## src/rtl/mem_dma_arbiter_pkg.sv

```systemverilog
// Shared types and memory-map constants for the DMA arbiter and the memory it fronts.
package mem_dma_arbiter_pkg;

    localparam int unsigned ADDR_W = 16;
    localparam int unsigned DATA_W = 16;

    // Start of the IO region (PS2_REG and peripherals); copy reads must stay below it.
    localparam logic [ADDR_W-1:0] IO_START = 16'hF000;

    typedef enum logic [1:0] {
        ST_IDLE  = 2'd0,
        ST_COPY  = 2'd1,
        ST_FILL  = 2'd2,
        ST_DRAIN = 2'd3
    } dma_state_t;

    function automatic logic copy_range_bad(input logic [ADDR_W-1:0] src,
                                            input logic [ADDR_W-1:0] len);
        return ({1'b0, src} + {1'b0, len}) > {1'b0, IO_START};
    endfunction

endpackage

```

## src/rtl/mem_dma_arbiter_sync_fifo.sv

```systemverilog
// Small synchronous FIFO used as the DMA write-back buffer.
module sync_fifo #(
    parameter int unsigned DEPTH = 4,
    parameter int unsigned WIDTH = 16
) (
    input  logic                     clk,
    input  logic                     rst_n,
    input  logic                     push,
    input  logic                     pop,
    input  logic [WIDTH-1:0]         din,
    output logic [WIDTH-1:0]         dout,
    output logic                     full,
    output logic                     empty,
    output logic [$clog2(DEPTH):0]   count
);
    localparam int unsigned AW = $clog2(DEPTH);

    logic [WIDTH-1:0] store [DEPTH];
    logic [AW-1:0]    wp;
    logic [AW-1:0]    rp;
    logic             do_push;
    logic             do_pop;

    assign full    = (count == (AW + 1)'(DEPTH));
    assign empty   = (count == '0);
    assign do_push = push && !full;
    assign do_pop  = pop && !empty;
    assign dout    = store[rp];

    always_ff @(posedge clk) begin
        if (do_push) store[wp] <= din;
    end

    always_ff @(posedge clk or negedge rst_n) begin
        if (!rst_n) begin
            wp    <= '0;
            rp    <= '0;
            count <= '0;
        end else begin
            if (do_push) wp <= wp + 1'b1;
            if (do_pop)  rp <= rp + 1'b1;
            unique case ({do_push, do_pop})
                2'b10:   count <= count + 1'b1;
                2'b01:   count <= count - 1'b1;
                default: count <= count;
            endcase
        end
    end
endmodule

```

## src/rtl/mem_dma_arbiter.sv

```systemverilog
// Memory port arbiter: CPU has absolute priority, a copy/fill DMA engine uses idle port cycles.
module mem_dma_arbiter
    import mem_dma_arbiter_pkg::*;
#(
    parameter int unsigned FIFO_DEPTH = 4
) (
    input  logic              clk,
    input  logic              rst_n,
    input  logic              cpu_ren,
    input  logic [ADDR_W-1:0] cpu_raddr,
    input  logic              cpu_wen,
    input  logic [ADDR_W-1:0] cpu_waddr,
    input  logic [DATA_W-1:0] cpu_wdata,
    input  logic              dma_start,
    input  logic              dma_fill,
    input  logic [ADDR_W-1:0] dma_src,
    input  logic [ADDR_W-1:0] dma_dst,
    input  logic [ADDR_W-1:0] dma_len,
    input  logic [DATA_W-1:0] dma_value,
    output logic              dma_busy,
    output logic              dma_done,
    output logic              dma_err,
    output logic              mem_ren,
    output logic [ADDR_W-1:0] mem_raddr,
    output logic              mem_wen,
    output logic [ADDR_W-1:0] mem_waddr,
    output logic [DATA_W-1:0] mem_wdata,
    input  logic [DATA_W-1:0] mem_rdata
);
    localparam int unsigned CW = $clog2(FIFO_DEPTH) + 1;

    dma_state_t        state;
    logic [ADDR_W-1:0] src;
    logic [ADDR_W-1:0] dst;
    logic [ADDR_W-1:0] len;
    logic [DATA_W-1:0] value;
    logic [ADDR_W-1:0] rd_cnt;
    logic [ADDR_W-1:0] wr_cnt;
    logic [1:0]        vld;

    logic              f_push;
    logic              f_pop;
    logic [DATA_W-1:0] f_dout;
    logic              f_full;
    logic              f_empty;
    logic [CW-1:0]     f_count;

    logic [CW-1:0]     in_flight;
    logic              copy_phase;
    logic              dma_rd;
    logic              dma_wr;

    assign dma_busy   = (state != ST_IDLE);
    assign copy_phase = (state == ST_COPY) || (state == ST_DRAIN);
    assign in_flight  = CW'(vld[0]) + CW'(vld[1]);

    // A read is only issued if its data is guaranteed a FIFO slot on arrival.
    assign dma_rd = (state == ST_COPY) && !cpu_ren && !f_full
                    && ((in_flight + f_count) < CW'(FIFO_DEPTH));
    assign dma_wr = !cpu_wen && ((state == ST_FILL)
                    || (copy_phase && (!f_empty || vld[1])));

    // Arriving data bypasses the FIFO only when it is empty and the write port is free.
    assign f_pop  = copy_phase && !cpu_wen && !f_empty;
    assign f_push = vld[1] && (cpu_wen || !f_empty);

    sync_fifo #(
        .DEPTH (FIFO_DEPTH),
        .WIDTH (DATA_W)
    ) u_fifo (
        .clk   (clk),
        .rst_n (rst_n),
        .push  (f_push),
        .pop   (f_pop),
        .din   (mem_rdata),
        .dout  (f_dout),
        .full  (f_full),
        .empty (f_empty),
        .count (f_count)
    );

    always_comb begin
        mem_ren   = 1'b0;
        mem_raddr = '0;
        mem_wen   = 1'b0;
        mem_waddr = '0;
        mem_wdata = '0;
        if (cpu_ren) begin
            mem_ren   = 1'b1;
            mem_raddr = cpu_raddr;
        end else if (dma_rd) begin
            mem_ren   = 1'b1;
            mem_raddr = src + rd_cnt;
        end
        if (cpu_wen) begin
            mem_wen   = 1'b1;
            mem_waddr = cpu_waddr;
            mem_wdata = cpu_wdata;
        end else if (dma_wr) begin
            mem_wen   = 1'b1;
            mem_waddr = dst + wr_cnt;
            if (state == ST_FILL)  mem_wdata = value;
            else if (f_empty)      mem_wdata = mem_rdata;
            else                   mem_wdata = f_dout;
        end
    end

    always_ff @(posedge clk or negedge rst_n) begin
        if (!rst_n) begin
            state    <= ST_IDLE;
            src      <= '0;
            dst      <= '0;
            len      <= '0;
            value    <= '0;
            rd_cnt   <= '0;
            wr_cnt   <= '0;
            vld      <= '0;
            dma_done <= 1'b0;
            dma_err  <= 1'b0;
        end else begin
            dma_done <= 1'b0;
            dma_err  <= 1'b0;
            vld      <= {vld[0], dma_rd};
            if (dma_rd) rd_cnt <= rd_cnt + 16'd1;
            if (dma_wr) wr_cnt <= wr_cnt + 16'd1;
            unique case (state)
                ST_IDLE: begin
                    if (dma_start) begin
                        src    <= dma_src;
                        dst    <= dma_dst;
                        len    <= dma_len;
                        value  <= dma_value;
                        rd_cnt <= '0;
                        wr_cnt <= '0;
                        if (dma_len == '0) begin
                            dma_done <= 1'b1;
                        end else if (!dma_fill && copy_range_bad(dma_src, dma_len)) begin
                            dma_done <= 1'b1;
                            dma_err  <= 1'b1;
                        end else begin
                            state <= dma_fill ? ST_FILL : ST_COPY;
                        end
                    end
                end
                ST_COPY: begin
                    if (dma_rd && (rd_cnt + 16'd1 == len)) state <= ST_DRAIN;
                end
                ST_FILL, ST_DRAIN: begin
                    if (dma_wr && (wr_cnt + 16'd1 == len)) begin
                        state    <= ST_IDLE;
                        dma_done <= 1'b1;
                    end
                end
                default: state <= ST_IDLE;
            endcase
        end
    end
endmodule

```

## config.mk

```make
export PLATFORM = asap7
export DESIGN_NAME = mem_dma_arbiter
export DESIGN_NICKNAME = d
export VERILOG_FILES = /design/src/rtl/mem_dma_arbiter_pkg.sv /design/src/rtl/mem_dma_arbiter_sync_fifo.sv /design/src/rtl/mem_dma_arbiter.sv
export SDC_FILE = /design/constraint.sdc
export NUM_CORES = 1
export LEC_CHECK = 0
export ABC_AREA = 1
export BUFFER_PORTS_ARGS = -buffer_cell BUFx3_ASAP7_75t_R
export CORE_MARGIN = 1
export CORE_UTILIZATION = 35
export CORNER = WC
export CTS_CLUSTER_DIAMETER = 15
export DETAILED_ROUTE_END_ITERATION = 16
export GPL_TIMING_DRIVEN = 1
export PLACE_DENSITY = 0.63
export SLEW_MARGIN = 5
export SYNTH_ARGS = -nofsm -noshare
export SYNTH_HDL_FRONTEND = slang
export SYNTH_SLANG_ARGS = --single-unit
export TNS_END_PERCENT = 30
```

## constraint.sdc

```tcl
# times in ps, capacitances in fF
create_clock -name clk -period 710 [get_ports clk]
set_clock_uncertainty 10 [all_clocks]
set_input_delay 71 -clock clk [delete_from_list [all_inputs] [get_ports clk]]
set_output_delay 71 -clock clk [all_outputs]
set_load 1 [all_outputs]
```

# Word-level counts from Yosys, hierarchy flattened
# Memories as Yosys holds them, arrays and structs flattened.
# Index checks and enable logic that the tools add are counted.
# op_classes
addsub	11
order_cmp	2
n_eq_ne	13
muxes	36
reduce_logical	30
# ops
operator	count
two-way mux 16 bit	14
adder 16 x 1 -> 16 bit (second input constant)	2
adder 16 bit	2
== test 16 bit	2
adder 16 x 16 -> 17 bit	1
greater-than comparator 17 x 16 -> 1 bit (second input constant)	1
logical NOT 16 bit	1
logical AND 1 bit	13
two-way mux 1 bit	13
two-way mux 2 bit	6
!= test 2 bit (second input constant)	4
== test 2 bit (second input constant)	3
one-hot mux 2 bit (3 select lines)	1
one-hot mux 3 bit (2 select lines)	1
logical NOT 1 bit	5
AND reduction 5 bit	1
adder 2 x 1 -> 2 bit (second input constant)	2
== test 2 x 1 -> 1 bit (second input constant)	2
logical OR 1 bit	4
nonzero test 2 bit	2
adder 2 x 3 -> 3 bit	1
adder 3 x 1 -> 3 bit (second input constant)	1
== test 3 bit (second input constant)	1
logical NOT 3 bit	1
8 further kinds	8
# word_totals
regBits	109
mem_bits_rw	64
input_bits	134
output_inout_bits	53
word_cells	106
mem_count	1
# mem_list
name	words	width	rd	rd_clocked_by_memory_dff	write_ports	line	text
u_fifo.store	4	16	1	0	1	mem_dma_arbiter_sync_fifo.sv:18	logic [WIDTH-1:0] store [DEPTH];

# Depth between registers and ports, before layout
# Gate-level depths: netlist of the first run.
# logic_depth
ltp_word	9
mapped_depth	19

# Hierarchy
# From an unflattened synthesis of the first run, not the netlist that was laid out.
# unflattened
cells_unflattened	1502
area_unflattened_um2	190.794
# by_module_without_submodules
module	instances	cells_per_inst	area_per_inst_um2	seq_area_each_um2
mem_dma_arbiter	1	1141	142.024	38.666
sync_fifo	1	361	48.770	21.316

# Worst setup path after synthesis of the first run
# OpenSTA, ideal clock, no wires.
# synth_timing
path_type	reg2out
from	register wr_cnt[0]
to	output port mem_waddr[12]
t_arrival_ps	636.9
required_ps	629.0
path_slack_ps	-7.9
path_stages_with_launch	20
path_cell_list	DFFASRHQNx1 -> BUFx12f -> NOR2x1 -> INVx2 -> OAI21x1 -> AO21x1 -> BUFx6f -> FAx1 -> NOR2x1 -> OR3x1 -> NAND2x1 -> NOR2x1 -> INVx1 -> AOI22x1 -> AOI21x1 -> NOR2x1 -> INVx1 -> AOI21x1 -> XOR2x2 -> AO22x1
# synth_between
elab_chain_len	3
# synth_rtl
element	line	text
from (decl)	mem_dma_arbiter.sv:38	logic [ADDR_W-1:0] wr_cnt;
from (signal assigned)	mem_dma_arbiter.sv:125	if (dma_wr) wr_cnt <= wr_cnt + 16'd1;
adder 16 bit	mem_dma_arbiter.sv:101	mem_waddr = dst + wr_cnt;
two-way mux 16 bit	mem_dma_arbiter.sv:99	end else if (dma_wr) begin
two-way mux 16 bit	mem_dma_arbiter.sv:95	if (cpu_wen) begin
to (decl)	mem_dma_arbiter.sv:26	output logic [ADDR_W-1:0] mem_waddr,
# No other way between the ends.

# Worst setup path after layout of the first run
# Same ends and word-level chain as after synthesis.

==> run_results.csv, run 1 <==
group,metric,value,unit
outcome,outcome,"complete, but fails checks",
outcome,violations,"negative setup slack",
route,first_iter_violations,256,
timing,slew_headroom,22.55,%
finish,final_common_cell,"AO21x1",
floorplanning,die-width,25.12,um
timing,drv_slew,0,
clock_network,cts_sinks,173,
timing,fin_crit,817.8,ps
yosys,synth-seq-area-share,32.05,%
yosys,ys_ff_latch,173,
critical_path,start_kind,"register",
grt,grt_pass1_vias,13520,
critical_path,cp.arrival,737,ps
route,routed_wl,4347,um
placement,placed_cells,1902,
timing,final-setup-viol-count,14,
grt,grt_max_degree,63,
timing,max_freq,1.223,GHz
finish,area_growth,20.91,%
placement,dp_hpwl,3266,um
route,viasPerCell,6.849,
route,first_pass_iters,4,
yosys,yosysUniqueCellTypes,43,
timing,setup_ws,-107.8,ps
timing,worst_slew_pin_slew,247.8,ps
yosys,synth_cells,1497,
power,leakagePower,2384,nW
route,wl_per_cell,2.107,um
floorplanning,initial_utilization,35.37,%
finish,drive_above_1_share,33.28,%
power,power.density,4901,nW/um2
worst_hold_path,hold_path_class,"input port to register",
run,maxCapViolCount,0,
critical_path,endpoint_kind,"primary output",
finish,insertedDiodeCount,0,
clock_network,clock_latency,118,ps
grt,grt-ovfl-total,0,
yosys,syn_area_per_cell,0.1250,um2
clock_network,cts_made_buffers,17,
critical_path,required,629,ps
timing,hold_violations,0,
clock_network,htree_levels,4,
clock_network,cts_buffer_depth,2,
grt,grt_pass1_wl,6819,um
route,dr_total_vias,14130,
floorplanning,die_y,25.12,um
route,drc,0,
placement,io_buffers,186,
yosys,yosysTopAreaCell,"DFFASRHQNx1",
finish,finish.utilization,42.76,%
yosys,netlist_top_cells_area,"DFFASRHQNx1 22%, AO21x1 11%, NOR2x1 11%",
critical_path,crit_fanout,3,
clock_network,cts_tree,"done",
yosys,synth_top_cell_area_share,22.08,%
yosys,async_reset_ff_share,63.01,%
floorplanning,row_count,85,
yosys,yosys_warnings,1,
timing,fin_crit_sh,115.2,%
placement,gp_congestion,0.5704,
clock_network,path_clk_slew,21,ps
power,p_total,0.001109,W
yosys,dominantRegCellSynth,"DFFASRHQNx1",
critical_path,path_class,"register to primary output",
finish,stdcell_count,2063,
floorplanning,die-area,631.2,um2
yosys,syn_area,187.1,um2
floorplanning,io_pins,187,
floorplanning,core_area,529.2,um2
timing,whs,4.515,ps
placement,post-place-ws,-3.663,ps
route,ant_nets,0,
finish,nNetsFinal,2018,
timing,rsz0062_at_grt,"true",
clock_network,cts_root_buf,"BUFx8",
finish,mostFrequentLayoutCells,"240 x AO21x1, 228 x NOR2x1, 194 x BUFx3",
grt,grt_usage,8.373,%
power,vdd_drop_max,1.993,mV
through the flow:
stage	setup TNS, ps	instance area, um2
3_3_place_gp	0	208.4
3_5_place_dp	-3.663	208.4
6_report	-689.4	226.3
2_1_floorplan	0	191.9
4_1_cts	-756.9	225.6
5_1_grt	-1198	226.3
Yosys cell counts, types with 3 or more instances:
| cell type | number |
|---|---|
| AND2x2 | 37 |
| AND3x1 | 9 |
| AO21x1 | 241 |
| AO22x1 | 25 |
| AO32x1 | 38 |
| AOI21x1 | 54 |
| AOI22x1 | 3 |
| BUFx2 | 94 |
| BUFx3 | 4 |
| BUFx6f | 5 |
| DFFASRHQNx1 | 109 |
| DFFHQNx1 | 64 |
| FAx1 | 4 |
| INVx1 | 159 |
| INVx2 | 3 |
| MAJx2 | 6 |
| NAND2x1 | 118 |
| NAND3x1 | 29 |
| NAND3x2 | 4 |
| NOR2x1 | 229 |
| NOR2x2 | 4 |
| NOR3x1 | 12 |
| NOR3x2 | 4 |
| OA211x2 | 10 |
| OA21x2 | 52 |
| OAI21x1 | 57 |
| OR2x2 | 13 |
| OR3x1 | 5 |
| XNOR2x2 | 15 |
| XOR2x2 | 74 |
power by group:
| part | switching, W | internal [W] | total, W | leakage (nW) |
|---|---|---|---|---|
| clock | 0.000105 | 0.000159 | 0.000264 | 159 |
| sequential | 0.0000358 | 0.000243 | 0.000279 | 493 |
| combinational | 0.000281 | 0.000283 | 0.000566 | 1730 |
| total | 0.000422 | 0.000685 | 0.00111 | 2380 |
critical path: stages (launching register included):
cell	delay, ps
DFFASRHQNx1	98
NOR2x2	26
INVx2	17
OAI21x1	16
AO21x1	44
FAx1	49
NOR2x1	28
OR3x1	48
NAND2x1	24
NOR2x1	24
INVx2	16
AOI22x1	22
AOI21x1	35
NOR2x1	22
INVx1	21
AOI21x1	17
XOR2x2	41
AO22x1	39
BUFx3	29
registers in the layout, indices dropped and copies added, names as in the netlist, 2 cells and up:
register and cells:
dst 16, len 16, rd_cnt 16, src 16, state 2, u_fifo.count 3, u_fifo.rp 2, u_fifo.store 64
u_fifo.wp 2, value 16, vld 2, wr_cnt 16
per-layer routing:
metal	GRT usage [%]	vias to the layer above	wire length, um
M1	-	5543	-
M2	19.56	7775	1785
M3	16.67	660	2079
M4	1.734	151	291
M5	2.882	0	190
M6	0	0	0
M7	0	-	0
final timing paths:
| path | from | endpoint | slack [ps] | cells past startpoint |
|---|---|---|---|---|
| max | wr_cnt[0] | mem_waddr[12] | -108 | 18 |
| min | dma_dst[9] | dst[9] | 5 | 3 |
| max in group asynchronous | rst_n | rd_cnt[15] | 514 | 4 |
| min in group asynchronous | rst_n | dst[8] | 10 | 3 |
| max reg2reg | wr_cnt[0] | state[0] | 27 | 14 |
| min reg2reg | vld[0] | vld[1] | 71 | 1 |
final cells by class:
class	instances	area [um2]
multi-input cells	1053	111.5
flip-flops and latches	173	59.98
tie cells	109	4.768
repair buffers	363	29.45
well taps	170	4.957
fillers	2643	302.9
clock buffers	21	6.371
clock inverters	11	1.954
inverters	163	7.261
cell families after synthesis:
kind of cell / Yosys count / share of synthesized area (%)
xor gates and xnor gates: 91 / 7.814
and+or+nand+nor: 468 / 24.56
adders and majority gates: 10 / 0.8570
AOI/OAI and AO/OA: 484 / 26.29
buffers and inverters: 270 / 8.414
DFF: 173 / 32.05
other: 1 / 0.02337
what timing repair did:
action / CTS / global route
pin swaps: 10 / 6
resized for setup: 4 / 5
hold buffers: 119 / 2
endpoints found under the setup margin: 12 / 20
hold endpoints to repair: 187 / 2
setup buffers: 2 / 6
No activity file was read; power rests on OpenSTA's default activity.
==> run 2, diff against run 1 <==
- RECOVER_POWER: unset -> 50
==> run 2 against run 1 <==
Compared with the run above: the run ends with max-slew violations, negative setup slack unresolved; flip-flop and latch count unchanged; first-iteration DRC count unchanged; maximum frequency unchanged; highest routed layer unchanged; register-to-register slack about the same; clock-buffer cell count unchanged; core utilization about the same; combinational power about the same; largest cell class unchanged; critical path type unchanged; wire length unchanged.
==> run_results.csv, run 2 (same netlist as run 1, synthesis figures left out) <==
group,metric,value,unit
timing,setup_ws,-107.8,ps
finish,finish.utilization,42.72,%
floorplanning,die-area,631.2,um2
power,p_sw_share,38.01,%
finish,largest_reg_flops,64,
route,routed_wl,4347,um
critical_path,required,629,ps
finish,area_growth,20.79,%
grt,grt_max_degree,63,
placement,placed_cells,1902,
clock_network,clock_latency,118,ps
route,first_pass_iters,4,
clock_network,cts_sinks,173,
critical_path,crit_fanout,3,
timing,max_freq,1.223,GHz
grt,grt_usage,8.373,%
finish,final_common_cell,"AO21x1",
floorplanning,row_count,85,
timing,fin_crit,817.8,ps
timing,hold_violations,0,
clock_network,cts_tree,"done",
timing,drv_slew,167,
clock_network,path_clk_slew,21,ps
route,viasPerCell,6.848,
timing,slew_headroom,-36.30,%
power,pwr-share-seq,25.2,%
power,vdd_drop_max,1.993,mV
placement,io_buffers,186,
power,leakagePower,2374,nW
worst_hold_path,hold_path_class,"input port to register",
route,ant_nets,0,
timing,rsz0062_at_grt,"true",
grt,grt_pass1_wl,6819,um
floorplanning,io_pins,187,
grt,grt-ovfl-total,0,
finish,largest_register,"u_fifo.store",
finish,stdcell_area,226.1,um2
finish,drive_above_1_share,33.28,%
run,maxCapViolCount,0,
timing,worst_slew_pin_slew,436.2,ps
route,drc,0,
floorplanning,die-width,25.12,um
clock_network,htree_levels,4,
critical_path,endpoint_kind,"primary output",
clock_network,cts_buffer_depth,2,
finish,insertedDiodeCount,0,
timing,fin_crit_sh,115.2,%
clock_network,cts_root_buf,"BUFx8",
clock_network,cts_made_buffers,17,
placement,place_area,208.4,um2
power,power_frac_comb,51.0,%
power,power.density,4906,nW/um2
finish,stdcell_count,2063,
critical_path,path_class,"register to primary output",
route,dr_total_vias,14130,
outcome,outcome,"complete, but fails checks",
finish,nNetsFinal,2018,
floorplanning,core_area,529.2,um2
power,p_sw,0.0004216,W
placement,dp_hpwl,3266,um
floorplanning,die_y,25.12,um
placement,gp_congestion,0.5704,
route,wl_per_cell,2.107,um
grt,grt_pass1_vias,13520,
route,first_iter_violations,256,
critical_path,cp.arrival,737,ps
critical_path,start_kind,"register",
floorplanning,initial_utilization,35.37,%
finish,mostFrequentLayoutCells,"240 x AO21x1, 228 x NOR2x1, 190 x BUFx3",
outcome,violations,"max-slew violations, negative setup slack",
timing,final-setup-viol-count,14,
power,intPower,0.0006852,W
power,clockPowerShare,23.8,%
## run 2: changes by cell type in the layout (fill, tap and decap cells not counted)
cell	delta
BUFx2	+7
BUFx3	-4
BUFx5	-2
BUFx6f	-1
## run 2: final cells by class
cell class	instances	area [um2]
inverter	163	7.261
clock inverter	11	1.954
tie	109	4.768
tap	170	4.957
clock buffer	21	6.371
sequential	173	59.98
multi-input combinational	1053	111.5
fill	2649	303.1
timing repair buffer	363	29.23
## run 2: per-stage QoR
stage	hold slack, ps	worst slack, ps	total power, W	TNS [ps]
final	4.515	-107.8	0.001109	-689.4
after global routing	0.004871	-147.4	0.001153	-1198
after CTS	0.2938	-128.6	0.001110	-756.9
after detailed placement	71.45	-3.663	0.0008360	-3.663
after global placement	70.88	2.283	0.0008328	0
after floorplan	32.75	0.02715	0.0007438	0
## run 2: power groups by stage
| stage | logic, W | registers (W) | clock network, W |
|---|---|---|---|
| after global placement | 0.000549 | 0.000283 | 0 |
| after detailed placement | 0.000552 | 0.000284 | 0 |
| after CTS | 0.000564 | 0.000279 | 0.000267 |
| after floorplan | 0.000470 | 0.000274 | 0 |
| final | 0.000566 | 0.000279 | 0.000264 |
| after global routing | 0.000595 | 0.000282 | 0.000276 |
## run 2: critical path, stage by stage (launching register included)
cell         delay (ps)
DFFASRHQNx1          98
NOR2x2               26
INVx2                17
OAI21x1              16
AO21x1               44
FAx1                 49
NOR2x1               28
OR3x1                48
NAND2x1              24
NOR2x1               24
INVx2                16
AOI22x1              22
AOI21x1              35
NOR2x1               22
INVx1                21
AOI21x1              17
XOR2x2               41
AO22x1               39
BUFx3                29
## run 2: layer usage
| layer | share of wire [%] | routed length, um | vias up | GRT usage, % |
|---|---|---|---|---|
| M3 | 48 | 2078 | 660 | 16.67 |
| M5 | 4.4 | 190 | 0 | 2.882 |
| M6 | 0 | 0 | 0 | 0 |
| M4 | 6.7 | 291 | 151 | 1.734 |
| M7 | 0 | 0 | - | 0 |
| M2 | 41 | 1786 | 7773 | 19.56 |
| M1 | - | - | 5543 | - |
## run 2: final timing paths
check	to	from	slack, ps	cells past startpoint
max	mem_waddr[12]	wr_cnt[0]	-108	18
min	dst[9]	dma_dst[9]	5	3
max reg2reg	state[0]	wr_cnt[0]	27	14
min reg2reg	vld[1]	vld[0]	71	1
max in group asynchronous	rd_cnt[15]	rst_n	309	4
min in group asynchronous	dst[8]	rst_n	65	3
## run 2: repair_timing
item | in CTS | in global routing
hold buffers | 119 | 2
gates cloned | 0 | 0
pin swaps | 10 | 6
gates resized for setup | 4 | 5
setup endpoints to repair | 12 | 20
setup buffers | 2 | 6
endpoints found under the hold margin | 187 | 2
==> run 3, diff against run 2 <==
- SETUP_SLACK_MARGIN: unset -> 15.0
==> run 3 against run 2 <==
Compared with the run above: the flow still finishes with violations (max-slew violations, negative setup slack); maximum frequency unchanged; non-clock buffer count up 7; global-route usage about the same; highest routed layer unchanged; die area is the same; critical path depth stayed put; final cell count up 0.34%; critical path type unchanged; sequential share of layout area is 0.075 points lower.
==> run_results.csv, run 3 (same netlist as run 1, synthesis figures left out) <==
group,metric,value,unit
outcome,outcome,"complete, but fails checks",
outcome,violations,"max-slew violations, negative setup slack",
critical_path,slowest_delay,98,ps
power,power.density,4915,nW/um2
timing,drv_slew,167,
grt,grt_max_degree,63,
floorplanning,row_count,85,
timing,setup_ws,-107.8,ps
clock_network,cts_root_buf,"BUFx8",
clock_network,htree_levels,4,
finish,multiInputGateArea,111.6,um2
timing,worst_slew_pin_slew,434.3,ps
critical_path,endpoint_kind,"primary output",
route,viasPerCell,6.808,
critical_path,path_buf_inv,4,
timing,rsz0062_at_grt,"true",
floorplanning,core_area,529.2,um2
route,dr_total_vias,14090,
finish,mostFrequentLayoutCells,"240 x AO21x1, 228 x NOR2x1, 194 x BUFx3",
route,drc,0,
floorplanning,die-area,631.2,um2
timing,tns,-806.7,ps
clock_network,path_clk_slew,21,ps
critical_path,start_kind,"register",
finish,insertedDiodeCount,0,
finish,final_common_cell,"AO21x1",
clock_network,cts_made_buffers,17,
finish,largest_reg_flops,64,
finish,area_growth,21.14,%
placement,io_buffers,186,
critical_path,critPathTopFamily,"compound AO/OA/AOI/OAI gates",
power,vdd_drop_max,1.992,mV
critical_path,crit_path_top_delay_cell,"DFFASRHQNx1",
floorplanning,initial_utilization,35.37,%
critical_path,cp.arrival,737,ps
clock_network,cts_buffer_depth,2,
timing,max_freq,1.223,GHz
critical_path,cp_common_cell,"NOR2x1",
grt,grt-ovfl-total,0,
timing,fin_crit_sh,115.2,%
run,maxCapViolCount,0,
floorplanning,io_pins,187,
worst_hold_path,hold_path_class,"input port to register",
clock_network,cts_tree,"done",
floorplanning,die_y,25.12,um
critical_path,crit_fanout,3,
route,ant_nets,0,
placement,placed_cells,1902,
critical_path,required,629,ps
clock_network,clock_latency,117,ps
placement,gp_congestion,0.5704,
finish,largest_register,"u_fifo.store",
route,routed_wl,4346,um
route,first_pass_iters,4,
grt,grt_pass1_vias,13560,
finish,finish.utilization,42.84,%
placement,dp_hpwl,3266,um
timing,fin_crit,817.8,ps
timing,final-setup-viol-count,13,
grt,grt_usage,8.384,%
floorplanning,die-width,25.12,um
grt,grt_pass1_wl,6830,um
power,p_total,0.001114,W
clock_network,cts_sinks,173,
finish,fillCellCount,2642,
timing,slew_headroom,-35.73,%
route,wl_per_cell,2.100,um
critical_path,path_class,"register to primary output",
finish,drive_above_1_share,33.74,%
route,first_iter_violations,260,
power,leakagePower,2388,nW
finish,nNetsFinal,2025,
critical_path,path_cells,"NOR2x2, INVx2, OAI21x1, AO21x1, FAx1, NOR2x1, OR3x1, NAND2x1, NOR2x1, INVx2, AOI22x1, AOI21x1, NOR2x1, INVx1, AOI21x1, XOR2x2, AO22x1, BUFx3",
timing,hold_violations,0,
finish,stdcell_count,2070,
finish,regArea,59.98,um2
## run 3: power breakdown
part / switching (W) / total, W / internal (W)
sequential: 0.0000357 / 0.000279 / 0.000243
clock: 0.000105 / 0.000264 / 0.000159
combinational: 0.000282 / 0.000571 / 0.000287
total: 0.000423 / 0.00111 / 0.000689
## run 3: layout make-up
cell class	count	area share [%]
Clock buffer	21	2.810
Clock inverter	11	0.8618
Inverter	163	3.216
Multi-Input combinational cell	1053	49.22
Sequential cell	173	26.46
Tap cell	170	2.187
Tie cell	109	2.103
Timing Repair Buffer	370	13.15
## run 3: layer usage
metal / track usage (%) / up-vias / routed length (um)
M2: 19.63 / 7759 / 1784
M3: 16.68 / 624 / 2077
M6: 0 / 0 / 0
M7: 0 / - / 0
M1: - / 5558 / -
M4: 1.734 / 152 / 293
M5: 2.850 / 0 / 191
## run 3: path summary, 6_finish.rpt
check | start | end | slack [ps] | cells after the start
max | wr_cnt[0] | mem_waddr[12] | -108 | 18
min | dma_dst[9] | dst[9] | 5 | 3
max reg2reg | wr_cnt[0] | state[0] | 27 | 14
min reg2reg | vld[0] | vld[1] | 71 | 1
max in group asynchronous | rst_n | rd_cnt[15] | 308 | 4
min in group asynchronous | rst_n | dst[8] | 66 | 3
## run 3: timing repair
| action | in CTS | in global routing |
|---|---|---|
| gates resized for setup | 8 | 10 |
| hold buffers | 119 | 2 |
| setup buffers | 8 | 7 |
| endpoints found under the hold margin | 187 | 2 |
| endpoints found under the setup margin | 39 | 46 |
| pin swaps | 20 | 16 |
## run 3: stage by stage
stage / setup slack (ps) / cell area (um2) / hold WS, ps
2_1_floorplan: 0.02715 / 191.9 / 32.75
3_3_place_gp: 2.283 / 208.4 / 70.88
3_5_place_dp: -3.663 / 208.4 / 71.45
4_1_cts: -128.4 / 226.1 / 0.2938
5_1_grt: -148.3 / 226.7 / -0.08341
6_report: -107.8 / 226.7 / 4.655
## run 3: worst register-to-register path, delay by kind of cell, from the launching register on
kind                   cells  stage delay (ps)
AND/OR/NAND/NOR            7              271
XOR/XNOR                   2              112
buffers and inverters      2               99
flip-flops                 1               98
AO/OA/AOI/OAI              3               56
